===== src/rtl/pulse_train_pkg.sv =====
// -----------------------------------------------------------------------------
// pulse_train_pkg
// Shared definitions for the pulse-train transmitter.
//   STATE_W        : width of the one-hot FSM state vector
//   IDLE/HIGH/LOW  : one-hot state encodings
//   CNT_W_DEFAULT  : default width of configuration fields and counters
//   cfg_low_eff()  : maps a requested low length of 0 onto 1
// -----------------------------------------------------------------------------
package pulse_train_pkg;

    localparam int STATE_W       = 3;
    localparam int CNT_W_DEFAULT = 8;

    localparam logic [STATE_W-1:0] IDLE = 3'b001;
    localparam logic [STATE_W-1:0] HIGH = 3'b010;
    localparam logic [STATE_W-1:0] LOW  = 3'b100;

    // A zero-length gap would merge adjacent pulses, so it is stretched to one cycle.
    function automatic logic [CNT_W_DEFAULT-1:0] cfg_low_eff8(input logic [CNT_W_DEFAULT-1:0] v);
        return (v == '0) ? CNT_W_DEFAULT'(1) : v;
    endfunction

endpackage


===== src/rtl/pulse_train_gen_phase_counter.sv =====
// -----------------------------------------------------------------------------
// phase_counter
// Simple CNT_W-bit up counter used for both phase and pulse counting.
//   clk      : system clock
//   rst      : asynchronous active-high reset, clears the count
//   cnt_init : synchronous clear to zero (wins over cnt_incr)
//   cnt_incr : increment by one
//   cnt_val  : current count
// -----------------------------------------------------------------------------
module phase_counter #(
    parameter int CNT_W = 8
) (
    input  logic             clk,
    input  logic             rst,
    input  logic             cnt_init,
    input  logic             cnt_incr,
    output logic [CNT_W-1:0] cnt_val
);

    logic [CNT_W-1:0] cnt_q;
    logic [CNT_W-1:0] cnt_d;

    always_comb begin
        cnt_d = cnt_q;
        if (cnt_init) begin
            cnt_d = '0;
        end else if (cnt_incr) begin
            cnt_d = cnt_q + CNT_W'(1);
        end
    end

    always_ff @(posedge clk or posedge rst) begin
        if (rst) begin
            cnt_q <= '0;
        end else begin
            cnt_q <= cnt_d;
        end
    end

    assign cnt_val = cnt_q;

endmodule


===== src/rtl/pulse_train_gen.sv =====
// -----------------------------------------------------------------------------
// pulse_train_gen
// Programmable pulse-train transmitter. A start in IDLE latches the
// configuration and emits cfg_num pulses of cfg_high cycles separated by
// max(cfg_low,1) low cycles, then pulses done for one cycle.
//   clk       : system clock, rising edge
//   rst       : asynchronous active-high reset
//   start     : one-cycle request, honoured only in IDLE
//   halt      : abort to IDLE, highest priority, no done
//   cfg_high  : high-phase length (>=1)
//   cfg_low   : low-phase length (0 treated as 1)
//   cfg_num   : number of pulses (>=1)
//   pulse_out : pulse train, decoded from the state register
//   busy      : train in progress
//   done      : one-cycle pulse after the last high cycle
//   cfg_err   : one-cycle pulse after a start rejected for bad configuration
// -----------------------------------------------------------------------------
module pulse_train_gen
    import pulse_train_pkg::*;
#(
    parameter int CNT_W = CNT_W_DEFAULT
) (
    input  logic             clk,
    input  logic             rst,
    input  logic             start,
    input  logic             halt,
    input  logic [CNT_W-1:0] cfg_high,
    input  logic [CNT_W-1:0] cfg_low,
    input  logic [CNT_W-1:0] cfg_num,
    output logic             pulse_out,
    output logic             busy,
    output logic             done,
    output logic             cfg_err
);

    logic [STATE_W-1:0] state_q,   state_d;
    logic [CNT_W-1:0]   high_q,    high_d;
    logic [CNT_W-1:0]   low_q,     low_d;
    logic [CNT_W-1:0]   num_q,     num_d;
    logic               done_q,    done_d;
    logic               cfg_err_q, cfg_err_d;

    logic               ph_init, ph_incr;
    logic               pc_init, pc_incr;
    logic [CNT_W-1:0]   phase;
    logic [CNT_W-1:0]   pulse;

    logic               phase_last_high;
    logic               phase_last_low;
    logic               pulse_last;

    phase_counter #(.CNT_W(CNT_W)) u_phase_cnt (
        .clk      (clk),
        .rst      (rst),
        .cnt_init (ph_init),
        .cnt_incr (ph_incr),
        .cnt_val  (phase)
    );

    phase_counter #(.CNT_W(CNT_W)) u_pulse_cnt (
        .clk      (clk),
        .rst      (rst),
        .cnt_init (pc_init),
        .cnt_incr (pc_incr),
        .cnt_val  (pulse)
    );

    // Shadow values are always >=1 while a train runs, so the minus-one
    // terms never wrap and the full 2^CNT_W-1 range is usable.
    assign phase_last_high = (phase == high_q - CNT_W'(1));
    assign phase_last_low  = (phase == low_q  - CNT_W'(1));
    assign pulse_last      = (pulse == num_q  - CNT_W'(1));

    always_comb begin
        state_d   = state_q;
        high_d    = high_q;
        low_d     = low_q;
        num_d     = num_q;
        done_d    = 1'b0;
        cfg_err_d = 1'b0;
        ph_init   = 1'b0;
        ph_incr   = 1'b0;
        pc_init   = 1'b0;
        pc_incr   = 1'b0;

        if (halt) begin
            state_d = IDLE;
            ph_init = 1'b1;
            pc_init = 1'b1;
        end else begin
            case (state_q)
                IDLE: begin
                    if (start) begin
                        if (cfg_high == '0 || cfg_num == '0) begin
                            cfg_err_d = 1'b1;
                        end else begin
                            high_d  = cfg_high;
                            low_d   = (cfg_low == '0) ? CNT_W'(1) : cfg_low;
                            num_d   = cfg_num;
                            ph_init = 1'b1;
                            pc_init = 1'b1;
                            state_d = HIGH;
                        end
                    end
                end
                HIGH: begin
                    if (phase_last_high) begin
                        ph_init = 1'b1;
                        if (pulse_last) begin
                            // Last pulse: no trailing gap, finish straight away.
                            state_d = IDLE;
                            done_d  = 1'b1;
                        end else begin
                            pc_incr = 1'b1;
                            state_d = LOW;
                        end
                    end else begin
                        ph_incr = 1'b1;
                    end
                end
                LOW: begin
                    if (phase_last_low) begin
                        ph_init = 1'b1;
                        state_d = HIGH;
                    end else begin
                        ph_incr = 1'b1;
                    end
                end
                default: begin
                    // Non-one-hot state: recover to IDLE with clean counters.
                    state_d = IDLE;
                    ph_init = 1'b1;
                    pc_init = 1'b1;
                end
            endcase
        end
    end

    always_ff @(posedge clk or posedge rst) begin
        if (rst) begin
            state_q   <= IDLE;
            high_q    <= '0;
            low_q     <= '0;
            num_q     <= '0;
            done_q    <= 1'b0;
            cfg_err_q <= 1'b0;
        end else begin
            state_q   <= state_d;
            high_q    <= high_d;
            low_q     <= low_d;
            num_q     <= num_d;
            done_q    <= done_d;
            cfg_err_q <= cfg_err_d;
        end
    end

    assign pulse_out = (state_q == HIGH);
    assign busy      = (state_q != IDLE);
    assign done      = done_q;
    assign cfg_err   = cfg_err_q;

endmodule


===== config.mk =====
export PLATFORM = asap7
export DESIGN_NAME = pulse_train_gen
export DESIGN_NICKNAME = d
export VERILOG_FILES = /design/src/rtl/pulse_train_pkg.sv /design/src/rtl/pulse_train_gen_phase_counter.sv /design/src/rtl/pulse_train_gen.sv
export SDC_FILE = /design/constraint.sdc
export NUM_CORES = 1
export LEC_CHECK = 0
export ABC_AREA = 1
export BUFFER_PORTS_ARGS = -buffer_cell BUFx2_ASAP7_75t_R
export CAP_MARGIN = 20
export CORE_UTILIZATION = 55
export CORNER = BC
export CTS_BUF_LIST = BUFx4_ASAP7_75t_R BUFx8_ASAP7_75t_R BUFx16f_ASAP7_75t_R
export CTS_CLUSTER_DIAMETER = 40
export DETAILED_ROUTE_END_ITERATION = 12
export GPL_TIMING_DRIVEN = 0
export PLACE_DENSITY_LB_ADDON = 0.08
export SLEW_MARGIN = 40
export SYNTH_ARGS = -nofsm -noshare
export SYNTH_HDL_FRONTEND = slang
export SYNTH_SLANG_ARGS = --single-unit

===== constraint.sdc =====
# times in ps, capacitances in fF
create_clock -name clk -period 255 [get_ports clk]
set_input_delay 12.75 -clock clk [delete_from_list [all_inputs] [get_ports clk]]
set_output_delay 12.75 -clock clk [all_outputs]
set_load 0.5 [all_outputs]

### Word-level counts from Yosys, hierarchy flattened

Cells that the tools add are included.

| storage, ports and cells | value |
|---|---|
| flip-flop bits (word level) | 45 |
| input port bits | 28 |
| output and inout bits | 4 |
| word-level logic and storage cells | 71 |

| operators by class | value |
|---|---|
| add/sub/neg operators | 5 |
| equality and inequality tests | 11 |
| mux-type cells | 36 |
| bitwise operators | 2 |
| reductions and logical operators | 9 |

Operator list:

| cell | number |
|---|---|
| $mux 8 | 5 |
| $eq 8x8->1 | 3 |
| $logic_not 8->1 | 3 |
| $sub 8x1->8 const B | 3 |
| $mux 1 | 21 |
| $mux 3 | 6 |
| $add 8x1->8 const B | 2 |
| $ne 3x3->1 const B | 3 |
| $pmux 3 s3 | 1 |
| $reduce_and 4->1 | 2 |
| $pmux 1 s2 | 2 |
| $reduce_bool 2->1 | 2 |
| $eq 3x1->1 const B | 1 |
| $eq 3x2->1 const B | 1 |
| $eq 3x3->1 const B | 1 |
| $ne 3x1->1 const B | 1 |
| $ne 3x2->1 const B | 1 |
| $pmux 1 s3 | 1 |
| $not 1->1 | 2 |
| $reduce_or 2->1 | 1 |
| $logic_or 1x1->1 | 1 |

### Longest topological paths before layout

Gate-level depths: netlist of the first run.

| depth | value |
|---|---|
| depth after elaboration | 8 |
| mapped depth | 12 |
| gate-level depth less buffers | 12 |

### By module

From an unflattened synthesis of the first run, not the netlist that was laid out.

| second synthesis, totals | value |
|---|---|
| cell total of the unflattened synthesis | 355 |
| area total of the unflattened synthesis | 48.012 um^2 |

Modules (own cells, without submodules):

| module | times used | cells an instance | area each (um^2) | seq. area each (um^2) |
|---|---|---|---|---|
| pulse_train_gen | 1 | 253 | 33.461 | 10.993 |
| phase_counter | 2 | 51 | 7.275 | 3.033 |

### Worst setup path before layout of the first run

OpenSTA, ideal clock, no wires.

| timing path | value |
|---|---|
| path type | register to register |
| start point | register high_q[0] |
| end point | register state_q[1] |
| library setup time | 14.8 ps |
| arrival time | 232.2 ps |
| data required time | 240.2 ps |
| path slack | 8.0 ps |
| stages on the path, launching flop included | 12 |
| buffers on the path | 0 |
| clock period less this slack | 247.0 ps |
| path through | DFFASRHQNx1 > NAND2x2 > NOR2x2 > NAND2x1 > NAND2x1 > XOR2x2 > NAND3x2 > NOR2x2 > NAND2x2 > NAND2x2 > NOR2x2 > NOR2x2 |

| on the way | value |
|---|---|
| cells in the longest elaborated chain, start to end | 4 |

RTL lines:

| element | line | RTL |
|---|---|---|
| start: declaration | pulse_train_gen.sv:37 | `logic [CNT_W-1:0] high_q, high_d;` |
| start signal: assignment | pulse_train_gen.sv:149 | `high_q <= high_d;` |
| $sub 8x1->8 | pulse_train_gen.sv:70 | `assign phase_last_high = (phase == high_q - CNT_W'(1));` |
| $eq 8x8->1 | pulse_train_gen.sv:70 |  |
| $ne 3x2->1 (no line) | n/a |  |
| $reduce_and 4->1 (no line) | n/a |  |
| end signal: assignment | pulse_train_gen.sv:148 | `state_q <= state_d;` |
| end: declaration | pulse_train_gen.sv:36 | `logic [STATE_W-1:0] state_q, state_d;` |

Every way passes these cells.
A chain may end at the register's enable or synchronous reset.

### Worst setup path in the final report of the first run

| timing path | value |
|---|---|
| start point | register num_q[0] |
| end point | register u_pulse_cnt.cnt_q[1] (netlist: u_pulse_cnt.cnt_val[1]) |

| on the way | value |
|---|---|
| cells in the longest elaborated chain, start to end | 7 |

RTL lines:

| element | line | RTL |
|---|---|---|
| start: declaration | pulse_train_gen.sv:39 | `logic [CNT_W-1:0] num_q, num_d;` |
| start signal: assignment | pulse_train_gen.sv:151 | `num_q <= num_d;` |
| $sub 8x1->8 | pulse_train_gen.sv:72 | `assign pulse_last = (pulse == num_q - CNT_W'(1));` |
| $eq 8x8->1 | pulse_train_gen.sv:72 |  |
| $mux 1 | pulse_train_gen.sv:109 | `if (pulse_last) begin` |
| $mux 1 | pulse_train_gen.sv:107 | `if (phase_last_high) begin` |
| $mux 1 | pulse_train_gen.sv:91 | `case (state_q)` |
| $mux 1 | pulse_train_gen.sv:86 | `if (halt) begin` |
| $reduce_bool 2->1 (no line) | n/a |  |
| end signal: assignment | pulse_train_gen_phase_counter.sv:36 | `cnt_q <= cnt_d;` |
| end: declaration | pulse_train_gen_phase_counter.sv:20 | `logic [CNT_W-1:0] cnt_q;` |

Every way passes these cells.

==> impl_metrics.ini, run 1 <==
[clocking]
numCtsBuffers = 5
root_buffer = BUFx4
tritoncts = done
clk_path_buf_depth = 2
clock_latency_ps = 44
htree_num_levels = 2
clkSlewWorstSetupHoldPaths_ps = 22
clock_sinks = 45

[grt]
grt_pass1_vias = 3445
grt-ovfl-total = 0
grt_pass1_wl_um = 1580
grt.total_usage = 0.0874
grt_max_degree = 46

[sta]
period_needed_ps = 247
slew_viol_final = 0
fin_ws_ps = 7.72
skew_ps = 3.25
relSlewSlack = 0.516
finalHoldViolCount = 1
setup_viol = 0
setup-tns-final_ps = 0
fin_crit_sh = 0.970
hold_slack_ps = -2.19
rsz0062_at_grt = false
tightest_slew_ps = 155
fmax_ghz = 4.04

[drt]
drt-pass1-iter-count = 4
avgRoutedWirePerCell_um = 1.55
routed_wl_um = 940
viasPerCell = 5.97
vias = 3627
drc_errors = 0
ant_nets = 0
dr.first_iter.drc_count = 43

[pwr]
p_clk_frac = 0.091
power_leakage_nw = 33.9
internal-power_w = 0.000922
switching_share = 0.467
pwr-share-seq = 0.248
power.net_switching_w = 0.000807
power_frac_comb = 0.661
powerDensity_mw_per_mm2 = 27000
peakVddDrop_v = 0.00699
power_w = 0.00173

[status]
status = finished, violations left
violations = negative hold slack

[synthesis]
synth.area.top_cells = DFFASRHQNx1, NOR2x1, XOR2x2
seq_area_frac_synth = 0.329
ys_types = 30
ys_ff_latch = 45
yosys.area.top_type = DFFASRHQNx1
synth_most_common_cell = NOR2x1
netlist.area_leader.share = 0.329
synth_common_cells = NOR2x1, INVx1, DFFASRHQNx1, NAND2x1
synth_cells = 391
netlist_area_um2 = 51.8
async_reset_ff_frac = 1.00
synth_ff_type = DFFASRHQNx1
avgSynthCellArea_um2 = 0.133
yosysWarnings = 1

[place]
port_buffers = 31
place_area_um2 = 58.1
dp_hpwl_um = 696
pre_cts_slack_ps = -9.11
place.gp.congestion = 0.532

[critical_path]
crit_arrival_ps = 277
path_class = register to register
crit_fanout = 5
crit_path_cell_trace = NAND2x1 > XOR2x2 > XOR2x2 > NAND2x1 > NOR2x1 > NAND2x2 > NOR2x1 > NAND2x1 > NAND2x2 > OAI21x1 > NOR2x1
critPathRequiredTime_ps = 285
worst_path_largest_cell_delay_ps = 62
cp_slowest_cell = DFFASRHQNx1
cp-end-kind = register
startpoint_type = register

[floorplanning]
rows = 35
fp.dieArea_um2 = 137
ios = 32
initial_core_util = 0.567
die_h_um = 11.7
dieWidth_um = 11.7
core_area_um2 = 91.3

[flow_run]
drv_cap = 0

[final_layout]
antennaDiodeCount = 0
final_nets = 566
drive_above_1_share = 0.342
fin_util = 0.702
final_area_um2 = 64.1
area_growth_pct = 23.7
fill_cells = 495

[hold_path]
min_path_type = input port to asynchronous set/reset pin
==> power groups by stage <==
stage	combinational, W	sequential [W]	clock (W)
5_1_grt	0.00119	0.000436	0.000166
3_5_place_dp	0.00102	0.000444	0
6_report	0.00114	0.000429	0.000157
2_1_floorplan	0.000946	0.000432	0
3_3_place_gp	0.00101	0.000443	0
4_1_cts	0.00107	0.000432	0.000157
==> worst paths after layout <==
kind	slack, ps	cells past startpoint	end	start
max	8	11	u_pulse_cnt.cnt_val[1]	num_q[0]
min	-2	2	num_q[6]	rst
max reg2reg	8	11	u_pulse_cnt.cnt_val[1]	num_q[0]
min reg2reg	45	1	state_q[2]	state_q[2]
max in group asynchronous	189	2	state_q[0]	rst
min in group clk	2	5	state_q[1]	halt
==> metrics by stage <==
step / instances / hold slack, ps
5_1_grt: 608 / 1.35
3_5_place_dp: 536 / 28.9
3_3_place_gp: 536 / 28.5
2_1_floorplan: 435 / 15.7
6_report: 608 / -2.19
4_1_cts: 596 / 1.15
==> flip-flops by register name, indices dropped and copies added, names as in the netlist <==
signal               cells
low_q                    8
u_pulse_cnt.cnt_val      8
cfg_err                  1
high_q                   8
state_q                  3
u_phase_cnt.cnt_val      8
done                     1
num_q                    8
==> placed cells by master (no fill, tap or decap), drive strengths merged, types with 10 or more instances in the layout <==
master     count
XOR2          28
DFFASRHQN     45
AOI21         18
TIEHI         45
NOR3          10
AO21          29
NOR2          73
NAND2         48
INV           55
OAI21         22
NAND3         16
BUF          113
==> worst max-delay path: cells and delay by family (launching register included) <==
| kind | cells | cell delay, ps |
|---|---|---|
| xor gates and xnor gates | 2 | 52 |
| AOI/OAI and AO/OA | 1 | 11 |
| and+or+nand+nor | 8 | 106 |
| DFF | 1 | 62 |
==> repair_timing <==
item                                    in CTS  in global routing
setup buffers                                4                 12
pin swaps                                    0                  6
hold buffers                                49                  0
endpoints found under the hold margin       28                  0
resized for setup                            1                  4
endpoints found under the setup margin      16                 16
==> layout make-up <==
class                      instances  area [µm²]  area share
clock buffer                       6       0.685      0.0107
clock inverter                     1      0.0875     0.00136
sequential                        45        17.1       0.266
inverter                          54        2.48      0.0386
tap                               70        2.04      0.0318
multi-input combinational        280        31.7       0.494
timing repair buffer              96        7.23       0.113
buffer                            11       0.875      0.0136
tie                               45        1.97      0.0307
==> metal layers <==
| layer | share of wire | wire length, µm | track usage | vias up |
|---|---|---|---|---|
| M1 | - | - | - | 1483 |
| M2 | 0.42 | 399 | 0.212 | 2005 |
| M3 | 0.49 | 465 | 0.178 | 129 |
| M4 | 0.068 | 64 | 0.0220 | 10 |
| M5 | 0.012 | 11 | 0.0128 | 0 |
| M6 | 0 | 0 | 0 | 0 |
| M7 | 0 | 0 | 0 | - |
==> cell families after synthesis <==
logic type	Yosys count	share of synthesized area
AND/OR/NAND/NOR	174	0.357
buffers and inverters	65	0.0641
XOR/XNOR	30	0.0928
flip-flops	45	0.329
other	1	0.000844
AO/OA/AOI/OAI	76	0.156
No activity file was read; power rests on OpenSTA's default activity.
==> inputs of run 2 (changes only) <==
--- a/config.mk
+++ b/config.mk
@@ -8,13 +8,14 @@
 export ABC_AREA = 1
 export BUFFER_PORTS_ARGS = -buffer_cell BUFx2_ASAP7_75t_R
 export CAP_MARGIN = 20
-export CORE_UTILIZATION = 55
+export CELL_PAD_IN_SITES_DETAIL_PLACEMENT = 1
+export CELL_PAD_IN_SITES_GLOBAL_PLACEMENT = 1
+export CORE_UTILIZATION = 44
 export CORNER = BC
 export CTS_BUF_LIST = BUFx4_ASAP7_75t_R BUFx8_ASAP7_75t_R BUFx16f_ASAP7_75t_R
 export CTS_CLUSTER_DIAMETER = 40
 export DETAILED_ROUTE_END_ITERATION = 12
-export GPL_TIMING_DRIVEN = 0
-export PLACE_DENSITY_LB_ADDON = 0.08
+export PLACE_DENSITY_LB_ADDON = 0.12
 export SLEW_MARGIN = 40
 export SYNTH_ARGS = -nofsm -noshare
 export SYNTH_HDL_FRONTEND = slang
==> impl_metrics.ini, run 2 (same netlist as run 1, synthesis figures left out) <==
[status]
status = finished, final reports clean

[final_layout]
final_area_um2 = 63.9
final_nets = 563
fin_util = 0.562
fill_cells = 876
drive_above_1_share = 0.328
area_growth_pct = 23.3
antennaDiodeCount = 0
layout_common_cells = BUFx2, NOR2x1, INVx1
final_common_cell = BUFx2

[floorplanning]
ios = 32
fp.dieArea_um2 = 165
initial_core_util = 0.456
die_h_um = 12.9
dieWidth_um = 12.9
core_area_um2 = 114
rows = 39

[hold_path]
holdPathEnd = done
min_path_type = input port to register
hold_depth = 4
min_from = halt

[sta]
finalHoldViolCount = 0
relSlewSlack = 0.784
skew_ps = 3.21
period_needed_ps = 246
slew_viol_final = 0
hold_slack_ps = 2.69
fin_crit_sh = 0.964
tightest_slew_ps = 69.1
setup_viol = 0
fin_ws_ps = 9.12
fmax_ghz = 4.07

[clocking]
clk_path_buf_depth = 2
clkSlewWorstSetupHoldPaths_ps = 21
postCtsResizedCells = 0
tritoncts = done
numCtsBuffers = 5
clock_sinks = 45
clock_latency_ps = 44
htree_num_levels = 2
root_buffer = BUFx4

[critical_path]
crit_buf_inv = 1
timing.rr.end = u_pulse_cnt.cnt_val[0]
crit_fanout = 5
critPathRequiredTime_ps = 286
cp-end-kind = register
rrSetupSlack_ps = 9
critPathTopFamily = simple AND/OR/NAND/NOR gates
crit_path_cell_trace = NAND3x2 > NOR3x1 > NAND2x1 > NOR2x1 > INVx1 > NAND2x1 > NAND2x1 > NOR3x1 > NOR2x2 > NOR2x1 > NOR2x1
reg2regPathDepth = 11
worst_path_largest_cell_delay_ps = 60
startpoint_type = register
path_class = register to register
crit_arrival_ps = 277
reg2reg_from = num_q[1]
cp_slowest_cell = DFFASRHQNx1

[drt]
viasPerCell = 5.95
avgRoutedWirePerCell_um = 1.64
vias = 3651
dr.first_iter.drc_count = 81
ant_nets = 0
routed_wl_um = 1010
drt-pass1-iter-count = 2
drc_errors = 0

[grt]
grt-ovfl-total = 0
grt_max_degree = 27
grt.total_usage = 0.0789
grt_pass1_wl_um = 1700
grt_pass1_vias = 3561

[place]
dp_hpwl_um = 786
pre_cts_slack_ps = 8.58
place_area_um2 = 58.9
port_buffers = 31
place.gp.congestion = 0.515

[flow_run]
drv_cap = 0

[pwr]
power_leakage_nw = 33.6
peakVddDrop_v = 0.00732
powerDensity_mw_per_mm2 = 26500
power_w = 0.00169
## run 2: through the flow
step | instances | TNS (ps)
detailed placement | 550 | 0
finish | 614 | 0
floorplan | 435 | 0
global route | 614 | -1.20
global placement | 550 | 0
CTS | 610 | 0
## run 2: routing by layer
metal  track usage  wire, µm
M5          0.0140        12
M7               0         0
M2           0.195       442
M4          0.0201        51
M3           0.156       499
M6               0         0
## run 2: worst max path at each step
stage	startpoint	endpoint	slack [ps]	depth (start not counted)
finish	num_q[1]	u_pulse_cnt.cnt_val[0]	9	11
global route	num_q[1]	u_pulse_cnt.cnt_val[0]	-1	11
CTS	num_q[1]	u_pulse_cnt.cnt_val[5]	5	11
detailed placement	num_q[1]	u_pulse_cnt.cnt_val[5]	9	11
global placement	num_q[1]	u_pulse_cnt.cnt_val[5]	11	11
floorplan	high_q[0]	state_q[1]	8	11
## run 2: layout make-up
type	count	area, µm²	share of cell area
flip-flops and latches	45	17.1	0.267
tie cells	45	1.97	0.0308
clock buffers	6	0.685	0.0107
multi-input cells	280	31.4	0.492
inverters	54	2.45	0.0383
clock inverters	2	0.160	0.00251
well taps	78	2.27	0.0356
repair buffers	104	7.89	0.123
## run 2: timing repair
action	4_1_cts	5_1_grt
hold buffers	52	0
setup buffers	0	4
endpoints found under the setup margin	0	7
endpoints found under the hold margin	72	0
## run 2: worst min-delay path, delay by kind of cell
kind | cells | cell delay, ps
buf+inv | 3 | 32
simple gates | 1 | 15
## run 2: power by group
part / internal (W) / total (W) / switching [W] / leakage (nW)
sequential: 0.000332 / 0.000442 / 0.000110 / 4.90
combinational: 0.000496 / 0.00109 / 0.000589 / 28.1
clock: 0.0000695 / 0.000164 / 0.0000940 / 0.647
